===== src/rtl/mc_pkg.sv =====
// mc_pkg: shared types and constants for the multi-cycle control + ALU block.
//   State encodings S0..S10, opcode/funct constants, ALUop and ALU control codes,
//   the packed control-strobe bundle and its per-state decode.
//   Optional feature macro used by consumers: MC_ALU_NOR_EN (enables NOR funct).
package mc_pkg;

   localparam int unsigned STATE_W  = 4;
   localparam int unsigned OPCODE_W = 6;
   localparam int unsigned FUNCT_W  = 6;

   typedef enum logic [STATE_W-1:0] {
      S_FETCH  = 4'd0,
      S_DECODE = 4'd1,
      S_MEMADR = 4'd2,
      S_MEMRD  = 4'd3,
      S_LWWB   = 4'd4,
      S_MEMWR  = 4'd5,
      S_EXEC   = 4'd6,
      S_RCOMP  = 4'd7,
      S_BEQ    = 4'd8,
      S_JUMP   = 4'd9,
      S_HALT   = 4'd10
   } state_e;

   localparam logic [OPCODE_W-1:0] OP_R   = 6'd0;
   localparam logic [OPCODE_W-1:0] OP_J   = 6'd2;
   localparam logic [OPCODE_W-1:0] OP_BEQ = 6'd4;
   localparam logic [OPCODE_W-1:0] OP_LW  = 6'd35;
   localparam logic [OPCODE_W-1:0] OP_SW  = 6'd43;

   localparam logic [FUNCT_W-1:0] FN_ADD = 6'b100000;
   localparam logic [FUNCT_W-1:0] FN_SUB = 6'b100010;
   localparam logic [FUNCT_W-1:0] FN_AND = 6'b100100;
   localparam logic [FUNCT_W-1:0] FN_OR  = 6'b100101;
   localparam logic [FUNCT_W-1:0] FN_NOR = 6'b100111;
   localparam logic [FUNCT_W-1:0] FN_SLT = 6'b101010;

   localparam logic [1:0] ALUOP_ADD   = 2'b00;
   localparam logic [1:0] ALUOP_SUB   = 2'b01;
   localparam logic [1:0] ALUOP_FUNCT = 2'b10;

   typedef enum logic [2:0] {
      ALU_AND = 3'b000,
      ALU_OR  = 3'b001,
      ALU_ADD = 3'b010,
      ALU_NOR = 3'b100,
      ALU_SUB = 3'b110,
      ALU_SLT = 3'b111
   } alu_code_e;

   typedef struct packed {
      logic       pc_write;
      logic       pc_write_cond;
      logic       iord;
      logic       mem_read;
      logic       mem_write;
      logic       ir_write;
      logic       mem_to_reg;
      logic       alu_src_a;
      logic       reg_write;
      logic       reg_dst;
      logic [1:0] pc_source;
      logic [1:0] alu_op;
      logic [1:0] alu_src_b;
      logic       finish;
   } ctrl_t;

   // Moore decode: strobes as a function of state only; unlisted strobes stay 0.
   function automatic ctrl_t ctrl_decode(input state_e st);
      ctrl_t c;
      c = '0;
      case (st)
         S_FETCH: begin
            c.mem_read  = 1'b1;
            c.ir_write  = 1'b1;
            c.pc_write  = 1'b1;
            c.alu_src_b = 2'b01;
         end
         S_DECODE: c.alu_src_b = 2'b11;
         S_MEMADR: begin
            c.alu_src_a = 1'b1;
            c.alu_src_b = 2'b10;
         end
         S_MEMRD: begin
            c.mem_read = 1'b1;
            c.iord     = 1'b1;
         end
         S_LWWB: begin
            c.reg_write  = 1'b1;
            c.mem_to_reg = 1'b1;
         end
         S_MEMWR: begin
            c.mem_write = 1'b1;
            c.iord      = 1'b1;
         end
         S_EXEC: begin
            c.alu_src_a = 1'b1;
            c.alu_op    = ALUOP_FUNCT;
         end
         S_RCOMP: begin
            c.reg_write = 1'b1;
            c.reg_dst   = 1'b1;
         end
         S_BEQ: begin
            c.alu_src_a     = 1'b1;
            c.alu_op        = ALUOP_SUB;
            c.pc_write_cond = 1'b1;
            c.pc_source     = 2'b01;
         end
         S_JUMP: begin
            c.pc_write  = 1'b1;
            c.pc_source = 2'b10;
         end
         S_HALT:  c.finish = 1'b1;
         default: c = '0;
      endcase
      return c;
   endfunction

endpackage


===== src/rtl/mc_ctrl_alu_if.sv =====
// mc_ctrl_alu_if: datapath <-> controller bundle.
//   master: datapath side (drives IR fields and muxed operands).
//   slave : controller side (drives ALU result, zero, state, finish, strobes, pc_en).
interface mc_ctrl_alu_if #(parameter int unsigned WIDTH = 32);
   logic [5:0]       opcode;
   logic [5:0]       funct;
   logic [WIDTH-1:0] op_a;
   logic [WIDTH-1:0] op_b;
   logic [WIDTH-1:0] alu_result;
   logic             zero;
   logic [3:0]       state;
   logic             finish;
   logic             pc_write;
   logic             pc_write_cond;
   logic             iord;
   logic             mem_read;
   logic             mem_write;
   logic             ir_write;
   logic             mem_to_reg;
   logic             alu_src_a;
   logic             reg_write;
   logic             reg_dst;
   logic [1:0]       pc_source;
   logic [1:0]       alu_op;
   logic [1:0]       alu_src_b;
   logic             pc_en;

   modport master (
      output opcode, funct, op_a, op_b,
      input  alu_result, zero, state, finish, pc_write, pc_write_cond, iord,
             mem_read, mem_write, ir_write, mem_to_reg, alu_src_a, reg_write,
             reg_dst, pc_source, alu_op, alu_src_b, pc_en
   );

   modport slave (
      input  opcode, funct, op_a, op_b,
      output alu_result, zero, state, finish, pc_write, pc_write_cond, iord,
             mem_read, mem_write, ir_write, mem_to_reg, alu_src_a, reg_write,
             reg_dst, pc_source, alu_op, alu_src_b, pc_en
   );
endinterface


===== src/rtl/mc_alu_core.sv =====
// mc_alu_core: combinational ALU-control decode (alu_op + funct) and ALU datapath.
//   Ports: alu_op, funct, op_a, op_b in; result, zero out.
//   MC_ALU_NOR_EN: when defined, funct 100111 selects NOR; otherwise it falls to add.
module mc_alu_core
   import mc_pkg::*;
#(
   parameter int unsigned WIDTH = 32
) (
   input  logic [1:0]       alu_op,
   input  logic [5:0]       funct,
   input  logic [WIDTH-1:0] op_a,
   input  logic [WIDTH-1:0] op_b,
   output logic [WIDTH-1:0] result,
   output logic             zero
);

   alu_code_e alu_ctrl;

   // ALU control decode; anything unrecognised defaults to add.
   always_comb begin
      alu_ctrl = ALU_ADD;
      case (alu_op)
         ALUOP_ADD: alu_ctrl = ALU_ADD;
         ALUOP_SUB: alu_ctrl = ALU_SUB;
         ALUOP_FUNCT: begin
            case (funct)
               FN_ADD:  alu_ctrl = ALU_ADD;
               FN_SUB:  alu_ctrl = ALU_SUB;
               FN_AND:  alu_ctrl = ALU_AND;
               FN_OR:   alu_ctrl = ALU_OR;
               FN_SLT:  alu_ctrl = ALU_SLT;
`ifdef MC_ALU_NOR_EN
               FN_NOR:  alu_ctrl = ALU_NOR;
`else
               FN_NOR:  alu_ctrl = ALU_ADD;
`endif
               default: alu_ctrl = ALU_ADD;
            endcase
         end
         default:   alu_ctrl = ALU_ADD;
      endcase
   end

   // Datapath; add/sub wrap with no overflow reporting, slt is signed.
   always_comb begin
      result = op_a + op_b;
      case (alu_ctrl)
         ALU_AND: result = op_a & op_b;
         ALU_OR:  result = op_a | op_b;
         ALU_SUB: result = op_a - op_b;
         ALU_SLT: result = WIDTH'($signed(op_a) < $signed(op_b));
`ifdef MC_ALU_NOR_EN
         ALU_NOR: result = ~(op_a | op_b);
`endif
         default: result = op_a + op_b;
      endcase
   end

   assign zero = (result == '0);

endmodule


===== src/rtl/mc_ctrl_alu.sv =====
// mc_ctrl_alu: multi-cycle CPU control FSM plus ALU.
//   Ports: clk, rst_n (async active-low), bus (mc_ctrl_alu_if.slave):
//     in : opcode, funct, op_a, op_b
//     out: alu_result, zero, pc_en (combinational); state, finish and all
//          datapath strobes (registered Moore outputs of the state).
//   Optional: MC_ALU_NOR_EN (handled in mc_alu_core).
module mc_ctrl_alu
   import mc_pkg::*;
#(
   parameter int unsigned WIDTH = 32
) (
   input  logic          clk,
   input  logic          rst_n,
   mc_ctrl_alu_if.slave  bus
);

   state_e           state_q, state_d;
   ctrl_t            ctrl_q, ctrl_d;
   logic [WIDTH-1:0] alu_result;
   logic             zero;

   // Next state; strobes are decoded from the next state so the registered
   // copy always matches the current state.
   always_comb begin
      state_d = state_q;
      case (state_q)
         S_FETCH:  state_d = S_DECODE;
         S_DECODE: begin
            case (bus.opcode)
               OP_LW, OP_SW: state_d = S_MEMADR;
               OP_R:         state_d = S_EXEC;
               OP_BEQ:       state_d = S_BEQ;
               OP_J:         state_d = S_JUMP;
               default:      state_d = S_HALT;
            endcase
         end
         S_MEMADR: begin
            if (bus.opcode == OP_LW)      state_d = S_MEMRD;
            else if (bus.opcode == OP_SW) state_d = S_MEMWR;
            else                          state_d = S_FETCH;
         end
         S_MEMRD:  state_d = S_LWWB;
         S_LWWB:   state_d = S_FETCH;
         S_MEMWR:  state_d = S_FETCH;
         S_EXEC:   state_d = S_RCOMP;
         S_RCOMP:  state_d = S_FETCH;
         S_BEQ:    state_d = S_FETCH;
         S_JUMP:   state_d = S_FETCH;
         S_HALT:   state_d = S_HALT;
         default:  state_d = S_FETCH;
      endcase
      ctrl_d = ctrl_decode(state_d);
   end

   // State and strobe registers.
   always_ff @(posedge clk or negedge rst_n) begin
      if (!rst_n) begin
         state_q <= S_FETCH;
         ctrl_q  <= ctrl_decode(S_FETCH);
      end else begin
         state_q <= state_d;
         ctrl_q  <= ctrl_d;
      end
   end

   mc_alu_core #(.WIDTH(WIDTH)) u_alu (
      .alu_op (ctrl_q.alu_op),
      .funct  (bus.funct),
      .op_a   (bus.op_a),
      .op_b   (bus.op_b),
      .result (alu_result),
      .zero   (zero)
   );

   assign bus.alu_result    = alu_result;
   assign bus.zero          = zero;
   assign bus.state         = state_q;
   assign bus.finish        = ctrl_q.finish;
   assign bus.pc_write      = ctrl_q.pc_write;
   assign bus.pc_write_cond = ctrl_q.pc_write_cond;
   assign bus.iord          = ctrl_q.iord;
   assign bus.mem_read      = ctrl_q.mem_read;
   assign bus.mem_write     = ctrl_q.mem_write;
   assign bus.ir_write      = ctrl_q.ir_write;
   assign bus.mem_to_reg    = ctrl_q.mem_to_reg;
   assign bus.alu_src_a     = ctrl_q.alu_src_a;
   assign bus.reg_write     = ctrl_q.reg_write;
   assign bus.reg_dst       = ctrl_q.reg_dst;
   assign bus.pc_source     = ctrl_q.pc_source;
   assign bus.alu_op        = ctrl_q.alu_op;
   assign bus.alu_src_b     = ctrl_q.alu_src_b;
   assign bus.pc_en         = ctrl_q.pc_write | (ctrl_q.pc_write_cond & zero);

endmodule


===== src/flat_wrapper.sv =====
// flat-port wrapper written by rule: the top's interface ports become plain ports
module mc_ctrl_alu_flat import mc_pkg::*;
#(
   parameter int unsigned WIDTH = 32
)
  (clk, rst_n, bus_opcode, bus_funct, bus_op_a, bus_op_b, bus_alu_result, bus_zero, bus_state, bus_finish, bus_pc_write, bus_pc_write_cond, bus_iord, bus_mem_read, bus_mem_write, bus_ir_write, bus_mem_to_reg, bus_alu_src_a, bus_reg_write, bus_reg_dst, bus_pc_source, bus_alu_op, bus_alu_src_b, bus_pc_en);
  mc_ctrl_alu_if #(.WIDTH(WIDTH)) bus_i ();
  input  logic clk;
  input  logic rst_n;
  input wire logic [$bits(bus_i.opcode)-1:0] bus_opcode;
  input wire logic [$bits(bus_i.funct)-1:0] bus_funct;
  input wire logic [$bits(bus_i.op_a)-1:0] bus_op_a;
  input wire logic [$bits(bus_i.op_b)-1:0] bus_op_b;
  output wire logic [$bits(bus_i.alu_result)-1:0] bus_alu_result;
  output wire logic [$bits(bus_i.zero)-1:0] bus_zero;
  output wire logic [$bits(bus_i.state)-1:0] bus_state;
  output wire logic [$bits(bus_i.finish)-1:0] bus_finish;
  output wire logic [$bits(bus_i.pc_write)-1:0] bus_pc_write;
  output wire logic [$bits(bus_i.pc_write_cond)-1:0] bus_pc_write_cond;
  output wire logic [$bits(bus_i.iord)-1:0] bus_iord;
  output wire logic [$bits(bus_i.mem_read)-1:0] bus_mem_read;
  output wire logic [$bits(bus_i.mem_write)-1:0] bus_mem_write;
  output wire logic [$bits(bus_i.ir_write)-1:0] bus_ir_write;
  output wire logic [$bits(bus_i.mem_to_reg)-1:0] bus_mem_to_reg;
  output wire logic [$bits(bus_i.alu_src_a)-1:0] bus_alu_src_a;
  output wire logic [$bits(bus_i.reg_write)-1:0] bus_reg_write;
  output wire logic [$bits(bus_i.reg_dst)-1:0] bus_reg_dst;
  output wire logic [$bits(bus_i.pc_source)-1:0] bus_pc_source;
  output wire logic [$bits(bus_i.alu_op)-1:0] bus_alu_op;
  output wire logic [$bits(bus_i.alu_src_b)-1:0] bus_alu_src_b;
  output wire logic [$bits(bus_i.pc_en)-1:0] bus_pc_en;
  assign bus_i.opcode = bus_opcode;
  assign bus_i.funct = bus_funct;
  assign bus_i.op_a = bus_op_a;
  assign bus_i.op_b = bus_op_b;
  assign bus_alu_result = bus_i.alu_result;
  assign bus_zero = bus_i.zero;
  assign bus_state = bus_i.state;
  assign bus_finish = bus_i.finish;
  assign bus_pc_write = bus_i.pc_write;
  assign bus_pc_write_cond = bus_i.pc_write_cond;
  assign bus_iord = bus_i.iord;
  assign bus_mem_read = bus_i.mem_read;
  assign bus_mem_write = bus_i.mem_write;
  assign bus_ir_write = bus_i.ir_write;
  assign bus_mem_to_reg = bus_i.mem_to_reg;
  assign bus_alu_src_a = bus_i.alu_src_a;
  assign bus_reg_write = bus_i.reg_write;
  assign bus_reg_dst = bus_i.reg_dst;
  assign bus_pc_source = bus_i.pc_source;
  assign bus_alu_op = bus_i.alu_op;
  assign bus_alu_src_b = bus_i.alu_src_b;
  assign bus_pc_en = bus_i.pc_en;
  mc_ctrl_alu #(.WIDTH(WIDTH)) u_core (.clk(clk), .rst_n(rst_n), .bus(bus_i));
endmodule

===== config.mk =====
export PLATFORM = ihp-sg13g2
export DESIGN_NAME = mc_ctrl_alu_flat
export DESIGN_NICKNAME = d
export VERILOG_FILES = /design/src/rtl/mc_pkg.sv /design/src/rtl/mc_ctrl_alu_if.sv /design/src/rtl/mc_alu_core.sv /design/src/rtl/mc_ctrl_alu.sv /design/src/flat_wrapper.sv
export SDC_FILE = /design/constraint.sdc
export NUM_CORES = 1
export LEC_CHECK = 0
export BUFFER_PORTS_ARGS = -buffer_cell sg13g2_buf_2
export CORE_MARGIN = 22
export CORE_UTILIZATION = 61
export DETAILED_ROUTE_END_ITERATION = 8
export PLACE_DENSITY = 0.84
export SLEW_MARGIN = 0
export SYNTH_ARGS = -nofsm -noshare
export SYNTH_HDL_FRONTEND = slang
export SYNTH_SLANG_ARGS = --single-unit

===== constraint.sdc =====
create_clock -name clk -period 2.7 [get_ports clk]
set_input_delay 0.135 -clock clk [delete_from_list [all_inputs] [get_ports clk]]
set_output_delay 0.135 -clock clk [all_outputs]
set_load 0.1 [all_outputs]

# Yosys cells after proc, flatten, opt, wreduce, memory -nomap -nowiden
# Cells that the tools add are included.
[word_totals] mem_bits_ro=0 latch_bits=0 inputBits=78 elab_cells=82 mem_count=0 reg_bits=21 ramBits=0
[op_classes] bitwise=4 n_eq_ne=28 add_sub_neg=2 magnitude_cmp=1 reduce_logical=11 div=0 mul=0 muxes=21 shift=0
[ops] cell="32-bit one-hot mux with 4 select lines" count=1
[ops] cell="6-bit equality test, second input constant" count=6
[ops] cell="32-bit adder" count=1
[ops] cell="32-bit AND" count=1
[ops] cell="32-bit logical NOT" count=1
[ops] cell="32-bit < comparator" count=1
[ops] cell="32-bit OR" count=1
[ops] cell="32-bit subtractor" count=1
[ops] cell="4-bit one-hot mux with 6 select lines" count=1
[ops] cell="4-bit by 3-bit equality test with 1-bit output, second input constant" count=5
[ops] cell="4-bit by 2-bit equality test with 1-bit output, second input constant" count=4
[ops] cell="4-bit equality test, second input constant" count=4
[ops] cell="4-bit one-hot mux with 4 select lines" count=1
[ops] cell="3-bit one-hot mux with 4 select lines" count=1
[ops] cell="1-bit two-way mux" count=11
[ops] cell="2-bit OR reduction" count=5
[ops] cell="4-bit by 1-bit equality test with 1-bit output, second input constant" count=2
[ops] cell="4-bit logical NOT" count=2
[ops] cell="2-bit one-hot mux with 2 select lines" count=2
[ops] cell="3-bit equality test, second input constant" count=2
[ops] cell="6-bit by 2-bit equality test with 1-bit output, second input constant" count=1
[ops] cell="6-bit by 3-bit equality test with 1-bit output, second input constant" count=1
[ops] cell="6-bit logical NOT" count=1
[ops] cell="2-bit one-hot mux with 3 select lines" count=1
[ops] cell="other kinds (10)" count=10

# Depth between registers and ports, before layout
# Gate-level depths: netlist of the first run.
[depth] word_depth=8 mapped_depth=15 mapped_depth_nobuf=12

# By module
# From an unflattened synthesis of the first run, not the netlist that was laid out.
[hier_totals] hier_cells=1128 hier_area_um2=11451.4
[by_module_without_submodules] module="mc_alu_core" cells_per_inst=1034 n_inst=1 area_each_um2=9760.4
[by_module_without_submodules] module="mc_ctrl_alu" cells_per_inst=94 n_inst=1 area_each_um2=1691.0

# Least setup slack after synthesis of the first run
# No wires, ideal clock.
[synth_timing] path_type="register to output" start="register u_core.ctrl_q (netlist bit u_core.bus.alu_op[1])" end="output port bus_zero" t_arrival_ns=3.915 path_stages_with_launch=14 path_buffers=3 slack_ns=-1.350 required_ns=2.565 path_cell_list="dfrbpq_1 > nor2b_1 > and2_1 > buf_2 > a21oi_1 > buf_2 > buf_1 > nand3_1 > nand4_1 > nor4_1 > nand4_1 > nor4_2 > nand4_1 > nor3_1"
[synth_between] elab_chain_cells=5
[synth_lines] element="from (decl)" line_no="mc_ctrl_alu.sv:18" text="ctrl_t ctrl_q, ctrl_d;"
[synth_lines] element="from (signal assigned)" line_no="mc_ctrl_alu.sv:59" text="ctrl_q <= ctrl_decode(S_FETCH);"
[synth_lines] element="from (signal assigned)" line_no="mc_ctrl_alu.sv:62" text="ctrl_q <= ctrl_d;"
[synth_lines] element="2-bit equality test / 2-bit by 1-bit equality test with 1-bit output (equally long branches)" line_no="mc_alu_core.sv:22" text="case (alu_op)"
[synth_lines] element="3-bit one-hot mux with 2 select lines (*)" line_no="mc_alu_core.sv:22"
[synth_lines] element="3-bit equality test, or another cell as far along" line_no="mc_alu_core.sv:47" text="case (alu_ctrl)"
[synth_lines] element="32-bit one-hot mux with 4 select lines (*)" line_no="mc_alu_core.sv:47"
[synth_lines] element="named net bus_alu_result[14]" line_no="flat_wrapper.sv:14" text="output wire logic [$bits(bus_i.alu_result)-1:0] bus_alu_result;"
[synth_lines] element="32-bit logical NOT (*)" line_no="mc_alu_core.sv:59" text="assign zero = (result == '0);"
[synth_lines] element="to (decl)" line_no="flat_wrapper.sv:15" text="output wire logic [$bits(bus_i.zero)-1:0] bus_zero;"
# Mark *: on every way through the listed nets, which the timed path passes. The rest lies on a longest branch.

# Worst setup path in the final report of the first run
[layout_timing] start="input port bus_op_b[2]" end="output port bus_pc_en"
[layout_between] elab_chain_cells=5
[layout_lines] element="from (decl)" line_no="flat_wrapper.sv:13" text="input wire logic [$bits(bus_i.op_b)-1:0] bus_op_b;"
[layout_lines] element="32-bit adder, or another cell as far along" line_no="mc_alu_core.sv:55" text="default: result = op_a + op_b;"
[layout_lines] element="32-bit one-hot mux with 4 select lines (*)" line_no="mc_alu_core.sv:47"
[layout_lines] element="32-bit logical NOT (*)" line_no="mc_alu_core.sv:59"
[layout_lines] element="1-bit AND (*)" line_no="mc_ctrl_alu.sv:92" text="assign bus.pc_en = ctrl_q.pc_write | (ctrl_q.pc_write_cond & zero);"
[layout_lines] element="1-bit OR (*)" line_no="mc_ctrl_alu.sv:92"
[layout_lines] element="to (decl)" line_no="flat_wrapper.sv:31" text="output wire logic [$bits(bus_i.pc_en)-1:0] bus_pc_en;"
# Every way passes the cells marked *; elsewhere a longest branch is shown, timed or not.

==> impl_metrics.json, run 1 <==
{
  "synth_seq_area_share_pct": 7.71,
  "p_sw_mw": 2.21,
  "drive_gt1_share_pct": 16.3,
  "clkTransAtPathRegs_ps": 20,
  "skew_ps": 3.33,
  "ant_nets": 0,
  "startpoint": "bus_op_b[2]",
  "r2r_setup_slack_ps": 1290,
  "design.portCount": 133,
  "clkSinkCount": 19,
  "path_cells": "buf_2 > nand2b_1 > nand2_1 > a22oi_1 > o21ai_1 > o21ai_1 > buf_1 > nand4_1 > a221oi_1 > and4_1 > nand4_1 > nor4_2 > nand4_1 > buf_2 > o21ai_1 > buf_2 > buf_16",
  "clkLatencyLatePin_ps": 140,
  "nFillCells": 1014,
  "yosysWarnings": 1,
  "core_area_mm2": 0.0196,
  "violations": "setup timing",
  "cts_max_level": 2,
  "fin_util_pct": 71.5,
  "dieWidth_um": 185,
  "netlist_instances": 1157,
  "synthToLayoutAreaGrowth_pct": 16.1,
  "hp-class": "primary input to flop",
  "p_sw_share_pct": 60.3,
  "syn-mean-instance-area_um2": 10.4,
  "setup_slack_ps": -53.8,
  "slew_violations": 0,
  "arrival_ps": 2620,
  "numCtsBuffers": 5,
  "max_freq_mhz": 363,
  "yosysTopAreaCellShare_pct": 7.96,
  "status": "finished, violations left",
  "seqPwrFrac_pct": 14.9,
  "ys_seq_elements": 19,
  "vias_per_cell": 7.00,
  "cap_violations": 0,
  "place_congestion": 0.612,
  "multiInputGateArea_mm2": 0.00985,
  "routed_wl_mm": 35.6,
  "r2r-end": "u_core.bus.alu_src_b[0]$_DFF_PN1_",
  "cts_tree": "built",
  "slowest_delay_ps": 250,
  "antenna_cells": 0,
  "hold_violations": 0,
  "power.internal_mw": 1.45,
  "fin_total_pwr_mw": 3.66,
  "place_hpwl_mm": 28.2,
  "postSynthNetCount": 1235,
  "critPathMaxFanout": 6,
  "dr.first_iter.drc_count": 842,
  "grt_max_degree": 9,
  "drc": 0,
  "start_kind": "primary input",
  "cp_slowest_cell": "a221oi_1",
  "slew_headroom_pct": 82.9,
  "synth_cell_types": 35,
  "rows": 37,
  "dr.pass1.iters": 4,
  "wl_per_cell_um": 26.2,
  "finish.net_count": 1438,
  "reg2reg_from": "u_core.bus.state[3]$_DFF_PN0_",
  "die_area_mm2": 0.0341,
  "endpoint": "bus_pc_en",
  "antenna_found_initial": 0,
  "grt_pass1_wl_mm": 52.3,
  "start_util_pct": 61.6,
  "setup_violations": 2,
  "portBuffers": 132,
  "crit_path_end_kind": "primary output",
  "vias": 9521,
  "leakage_nw": 427,
  "grt_pass1_vias": 8223,
  "post-route-period-util_pct": 102,
  "worst_r2r_path_depth": 8,
  "drv_fanout": 0,
  "die_y_um": 185,
  "synth.area.top_cells": "a21oi_1, o21ai_1, dfrbpq_1",
  "min_period_ps": 2750,
  "worstSetupPathType": "primary input to primary output",
  "well_tap_count": 0,
  "required_ps": 2570,
  "power_density_mw_per_mm2": 261,
  "cts-root-buf": "buf_8",
  "ir_worst_vdd_uv": 3930,
  "synthesis.area_mm2": 0.0121,
  "yosys.area.top_type": "a21oi_1",
  "p_comb_share_pct": 79.2,
  "regArea_um2": 934,
  "worstMarginPinSlew_ps": 430,
  "p_clk_share_pct": 5.9,
  "largest_reg_flops": 4,
  "clock_path_buffers": 2,
  "synth_flop_cell": "dfrbpq_1",
  "track_usage_pct": 12.8,
  "grt.overflow.total": 0
}
worst max-delay path, delay by kind of cell:
family / cells / cell delay, ps
AO/OA/AOI/OAI: 5 / 850
AND/OR/NAND/NOR: 7 / 1110
buffers and inverters: 5 / 540
layer usage:
metal / track usage, % / vias up / wire length, um
Metal5: 0 / - / 96
Metal4: 1.15 / 10 / 4030
Metal3: 19.8 / 763 / 15400
Metal2: 31.9 / 4277 / 16200
Metal1: - / 4471 / -
cells in the final DEF, fill, tap and decap left out, types with 3 or more instances in the layout:
cell / count
nand3_1: 49
buf_4: 10
nor2_1: 97
nand2_1: 101
buf_8: 10
and3_1: 19
nor2b_2: 9
xor2_1: 16
o21ai_1: 105
dfrbpq_1: 17
nor4_1: 19
nand2_2: 3
a22oi_1: 33
a221oi_1: 38
nand4_1: 24
nand2b_2: 3
mux2_1: 13
nor2_2: 4
buf_1: 142
nor2b_1: 39
nor3_1: 30
a21oi_1: 97
nand3b_1: 10
and4_1: 14
or2_1: 23
buf_16: 3
a21oi_2: 11
xnor2_1: 35
nor3_2: 7
and2_1: 40
nor4_2: 10
inv_1: 68
or3_1: 9
or4_1: 10
a21o_1: 45
buf_2: 145
nand2b_1: 45
cell type report:
cell class / instances / area share (%)
multi-input cells: 962 / 70.2
clock inverters: 1 / 0.0388
clock buffers: 6 / 0.893
repair buffers: 304 / 19.5
inverters: 68 / 2.65
flip-flops and latches: 19 / 6.66
worst min-delay path by stage:
stage | start | endpoint | slack, ps | depth (start not counted)
after global routing | bus_opcode[2] | u_core.bus.pc_source[1]$_DFF_PN0_ | 190 | 2
final | bus_opcode[2] | u_core.bus.pc_source[1]$_DFF_PN0_ | 190 | 2
after floorplan | bus_opcode[2] | u_core.bus.pc_source[1]$_DFF_PN0_ | 210 | 1
after global placement | bus_opcode[2] | u_core.bus.pc_source[1]$_DFF_PN0_ | 320 | 2
after CTS | bus_opcode[2] | u_core.bus.pc_source[1]$_DFF_PN0_ | 180 | 2
after detailed placement | bus_opcode[2] | u_core.bus.pc_source[1]$_DFF_PN0_ | 310 | 2
per-stage QoR:
step | setup slack (ps) | TNS, ps | instance area, um^2 | hold WS [ps] | instances
floorplan | -905 | -1570 | 12200 | 213 | 1157
global placement | -176 | -326 | 13100 | 318 | 1296
detailed placement | -162 | -305 | 13100 | 313 | 1296
CTS | 1.65 | 0 | 13300 | 183 | 1309
global route | -106 | -169 | 14000 | 192 | 1360
finish | -53.8 | -54.2 | 14000 | 189 | 1360
synth_stat cells (25+ instances only):
master	instances
nor2_1	101
xnor2_1	35
nor3_1	33
a221oi_1	38
o21ai_1	105
nand2_1	104
buf_2	27
and2_1	42
nor4_1	25
a21o_1	45
nand2b_1	47
a22oi_1	33
nor2b_1	46
a21oi_1	106
inv_1	68
nand3_1	49
buf_1	58
power groups by stage:
stage               combinational, mW  sequential, mW  clock, mW
detailed placement               2.72           0.546          0
CTS                              2.74           0.545      0.214
global placement                 2.69           0.544          0
finish                           2.90           0.547      0.214
floorplan                        1.92           0.709          0
global route                     3.04           0.551      0.226
cells by family (layout without fill, tap and decap cells):
group | after synthesis | count (layout) | synth area share (%)
simple gates | 569 | 569 | 43.4
compound gates | 329 | 329 | 28.4
buf+inv | 176 | 379 | 12.4
xor+xnor | 51 | 51 | 6.13
flops | 19 | 19 | 7.71
mux | 13 | 13 | 1.95
timing repair:
item / 4_1_cts / 5_1_grt
hold buffers: 0 / 0
setup endpoints to repair: 2 / 2
gates resized for setup: 3 / 66
pin swaps: 8 / 52
setup buffers: 6 / 51
(Power assumes the default switching activity.)
==> run 2: changes to the inputs <==
SYNTH_HIERARCHICAL = 1   (was unset)
==> run 2 against run 1 <==
Effect of this change:
- the flow still finishes with violations (setup timing)
- setup slack worse by 130 ps
- cell count is 3.7% higher
- via count is 1.4% lower
- hold slack worse by 28 ps
- synthesized cell count is 2.5% lower
- clock power is 33% lower
- largest cell class unchanged
- largest power group unchanged
==> impl_metrics.json, run 2 <==
{
  "status": "finished, violations left",
  "violations": "setup timing",
  "p_sw_mw": 2.41,
  "clkTransAtPathRegs_ps": 40,
  "arrival_ps": 2740,
  "r2r_setup_slack_ps": 1490,
  "finalNonFillerCells": 1410,
  "wl_metal4_mm": 4.20,
  "hp-start": "bus_opcode[3]",
  "whs_path_depth": 2,
  "crit_path_end_kind": "primary output",
  "dieWidth_um": 181,
  "ys_seq_elements": 19,
  "vias_per_cell": 6.66,
  "setup_slack_ps": -179,
  "synth.area.top_cells": "o21ai_1, dfrbpq_1, nor2_1",
  "clock_path_buffers": 2,
  "core_area_mm2": 0.0186,
  "synth_flop_cell": "dfrbpq_1",
  "synthesis.area_mm2": 0.0115,
  "numCtsBuffers": 5,
  "final_common_cell": "buf_1",
  "antenna_found_initial": 0,
  "path_cells": "buf_16 > nand2b_2 > buf_1 > a221oi_1 > a221oi_1 > a221oi_1 > a21oi_2 > buf_2 > o21ai_1 > and3_1 > o21ai_1 > nor4_2 > nand4_1 > or4_1 > nor4_2 > and4_2 > a21o_2 > buf_16",
  "cap_violations": 0,
  "power_density_mw_per_mm2": 279,
  "die_area_mm2": 0.0328,
  "critPathMaxFanout": 4,
  "design.portCount": 133,
  "slew_violations": 0,
  "yosysWarnings": 5,
  "ys_top_cells_by_count": "o21ai_1, nor2_1, nand2_1, buf_1, a21oi_1",
  "clkSinkCount": 19,
  "slowest_delay_ps": 260,
  "reg2reg_from": "u_core/bus.state[0]$_DFF_PN0_",
  "synthToLayoutAreaGrowth_pct": 23.1,
  "worst_r2r_path_depth": 6,
  "wl_per_cell_um": 24.5,
  "cp_slowest_cell": "or4_1",
  "grt_pass1_wl_mm": 52.9,
  "stdcell_area_mm2": 0.0141,
  "ant_nets": 0,
  "cts_max_level": 2,
  "well_tap_count": 0,
  "seqPwrFrac_pct": 13.6,
  "synth_seq_area_share_pct": 8.13,
  "placed_area_mm2": 0.0136,
  "routed_wl_mm": 34.6,
  "rows": 36,
  "power.internal_mw": 1.52,
  "slew_headroom_pct": 85.8,
  "portBuffers": 132,
  "worstMarginPinSlew_ps": 357,
  "place_hpwl_mm": 28.6,
  "grt_pass1_vias": 8351,
  "dr.first_iter.drc_count": 930,
  "worstSetupPathType": "primary input to primary output",
  "critPathTopFamily": "simple AND/OR/NAND/NOR gates",
  "hold_slack_ps": 161,
  "hp-class": "primary input to flop",
  "drt-metal2-wl_mm": 15.9,
  "die_y_um": 181,
  "track_usage_pct": 13.4,
  "synth_cell_types": 39,
  "min_period_ps": 2880,
  "setup_violations": 2,
  "hold_end": "u_core/bus.mem_write$_DFF_PN0_",
  "yosysTopAreaCellShare_pct": 10.3,
  "tns_ps": -354,
  "place_congestion": 0.553,
  "r2r-end": "u_core/bus.mem_read$_DFF_PN1_",
  "synth.most_common_cell": "o21ai_1",
  "ctsHoldBuffers": 0,
  "p_sw_share_pct": 61.3,
  "start_util_pct": 61.5,
  "max_freq_mhz": 347,
  "drc": 0,
  "placed_cells": 1374,
  "skew_ps": 6.36,
  "p_clk_share_pct": 3.6,
  "clkLatencyLatePin_ps": 190,
  "drv_fanout": 0,
  "cts_tree": "built",
  "crit_top_cell": "a221oi_1",
  "postSynthNetCount": 1206,
  "wl_metal3_mm": 14.3,
  "grt.overflow.total": 0,
  "leakage_nw": 365,
  "hold_violations": 0,
  "final_cell_mix": "buf_1, buf_2, o21ai_1",
  "largest_reg_flops": 4,
  "required_ps": 2570,
  "netlist_instances": 1128,
  "yosys.area.top_type": "o21ai_1",
  "cts-root-buf": "buf_4",
  "syn-mean-instance-area_um2": 10.2,
  "dr.pass1.iters": 5,
  "cp.buffers_inverters": 4,
  "vias": 9388,
  "antenna_cells": 0,
  "rsz0062_at_grt": "true",
  "p_comb_share_pct": 82.7,
  "finish.net_count": 1487,
  "post-route-period-util_pct": 107,
  "start_kind": "primary input",
  "grt_max_degree": 9,
  "ir_worst_vdd_uv": 3590,
  "drive_gt1_share_pct": 15.6
}
==> run 2: cell count changes after synthesis, sizes merged, moves of 5 or more <==
| cell | before | now |
|---|---|---|
| a21oi | 108 | 93 |
| and2 | 42 | 25 |
| nor3 | 37 | 32 |
| and3 | 20 | 10 |
| or3 | 9 | 14 |
| nand4 | 24 | 18 |
| nand2 | 104 | 119 |
| xnor2 | 35 | 28 |
| nor4 | 29 | 24 |
| nand3 | 49 | 44 |
| nor2b | 48 | 31 |
| a221oi | 38 | 44 |
| nor2 | 101 | 120 |
| o21ai | 105 | 130 |
==> run 2: power by group through the flow <==
| stage | Sequential (mW) | Clock (mW) | Combinational, mW |
|---|---|---|---|
| floorplan | 0.715 | 0 | 2.10 |
| global placement | 0.535 | 0 | 3.08 |
| detailed placement | 0.540 | 0 | 3.13 |
| CTS | 0.537 | 0.146 | 3.18 |
| global route | 0.544 | 0.158 | 3.42 |
| finish | 0.536 | 0.143 | 3.25 |
==> run 2: worst max path at each step <==
stage,start,to,slack [ps],cells after the start
global route,bus_op_a[0],bus_pc_en,-330,21
detailed placement,bus_op_a[0],bus_pc_en,-100,17
floorplan,bus_op_a[0],bus_pc_en,-920,17
CTS,bus_op_a[0],bus_pc_en,-50,18
finish,bus_op_a[0],bus_pc_en,-180,18
global placement,bus_op_a[0],bus_pc_en,-40,17
==> run 2: cells by family after synthesis <==
family,synth area share (%)
AND/OR/NAND/NOR,42.2
AO/OA/AOI/OAI,30.8
buffers and inverters,11.2
XOR/XNOR,5.83
flip-flops,8.13
multiplexers,1.90
==> run 2: what timing repair did <==
item,in CTS,in global routing
pin swaps,39,35
setup endpoints to repair,2,4
setup buffers,14,16
gates resized for setup,23,21
==> run 2: metal layers <==
| metal | vias to the layer above | share of wire (%) | GRT usage [%] |
|---|---|---|---|
| Metal2 | 4122 | 46 | 34.9 |
| Metal4 | 19 | 12 | 1.41 |
| Metal5 | - | 0.40 | 0 |
| Metal1 | 4515 | - | - |
| Metal3 | 732 | 41 | 19.3 |
==> run 2: cell type report <==
class | instances | area, um^2
sequential | 19 | 934
inverter | 68 | 372
fill | 918 | 4520
clock buffer | 7 | 87.1
clock inverter | 1 | 5.44
timing repair buffer | 383 | 3300
multi-input combinational | 932 | 9390
==> run 2: worst register-to-register path, stage by stage, from the launching register on <==
cell and delay [ps]:
dfrbpq_1 270, nor2b_1 210, nand2b_2 70, a221oi_1 190, a21o_2 170, nor3_2 80, a21oi_1 80
==> run 2: per-stage QoR <==
step	setup WS [ps]	util (%)	total power [mW]
global route	-330	75.7	4.12
global placement	-36.2	72.8	3.61
detailed placement	-103	72.8	3.67
CTS	-45.0	74.6	3.86
floorplan	-917	-	2.81
finish	-179	75.7	3.93
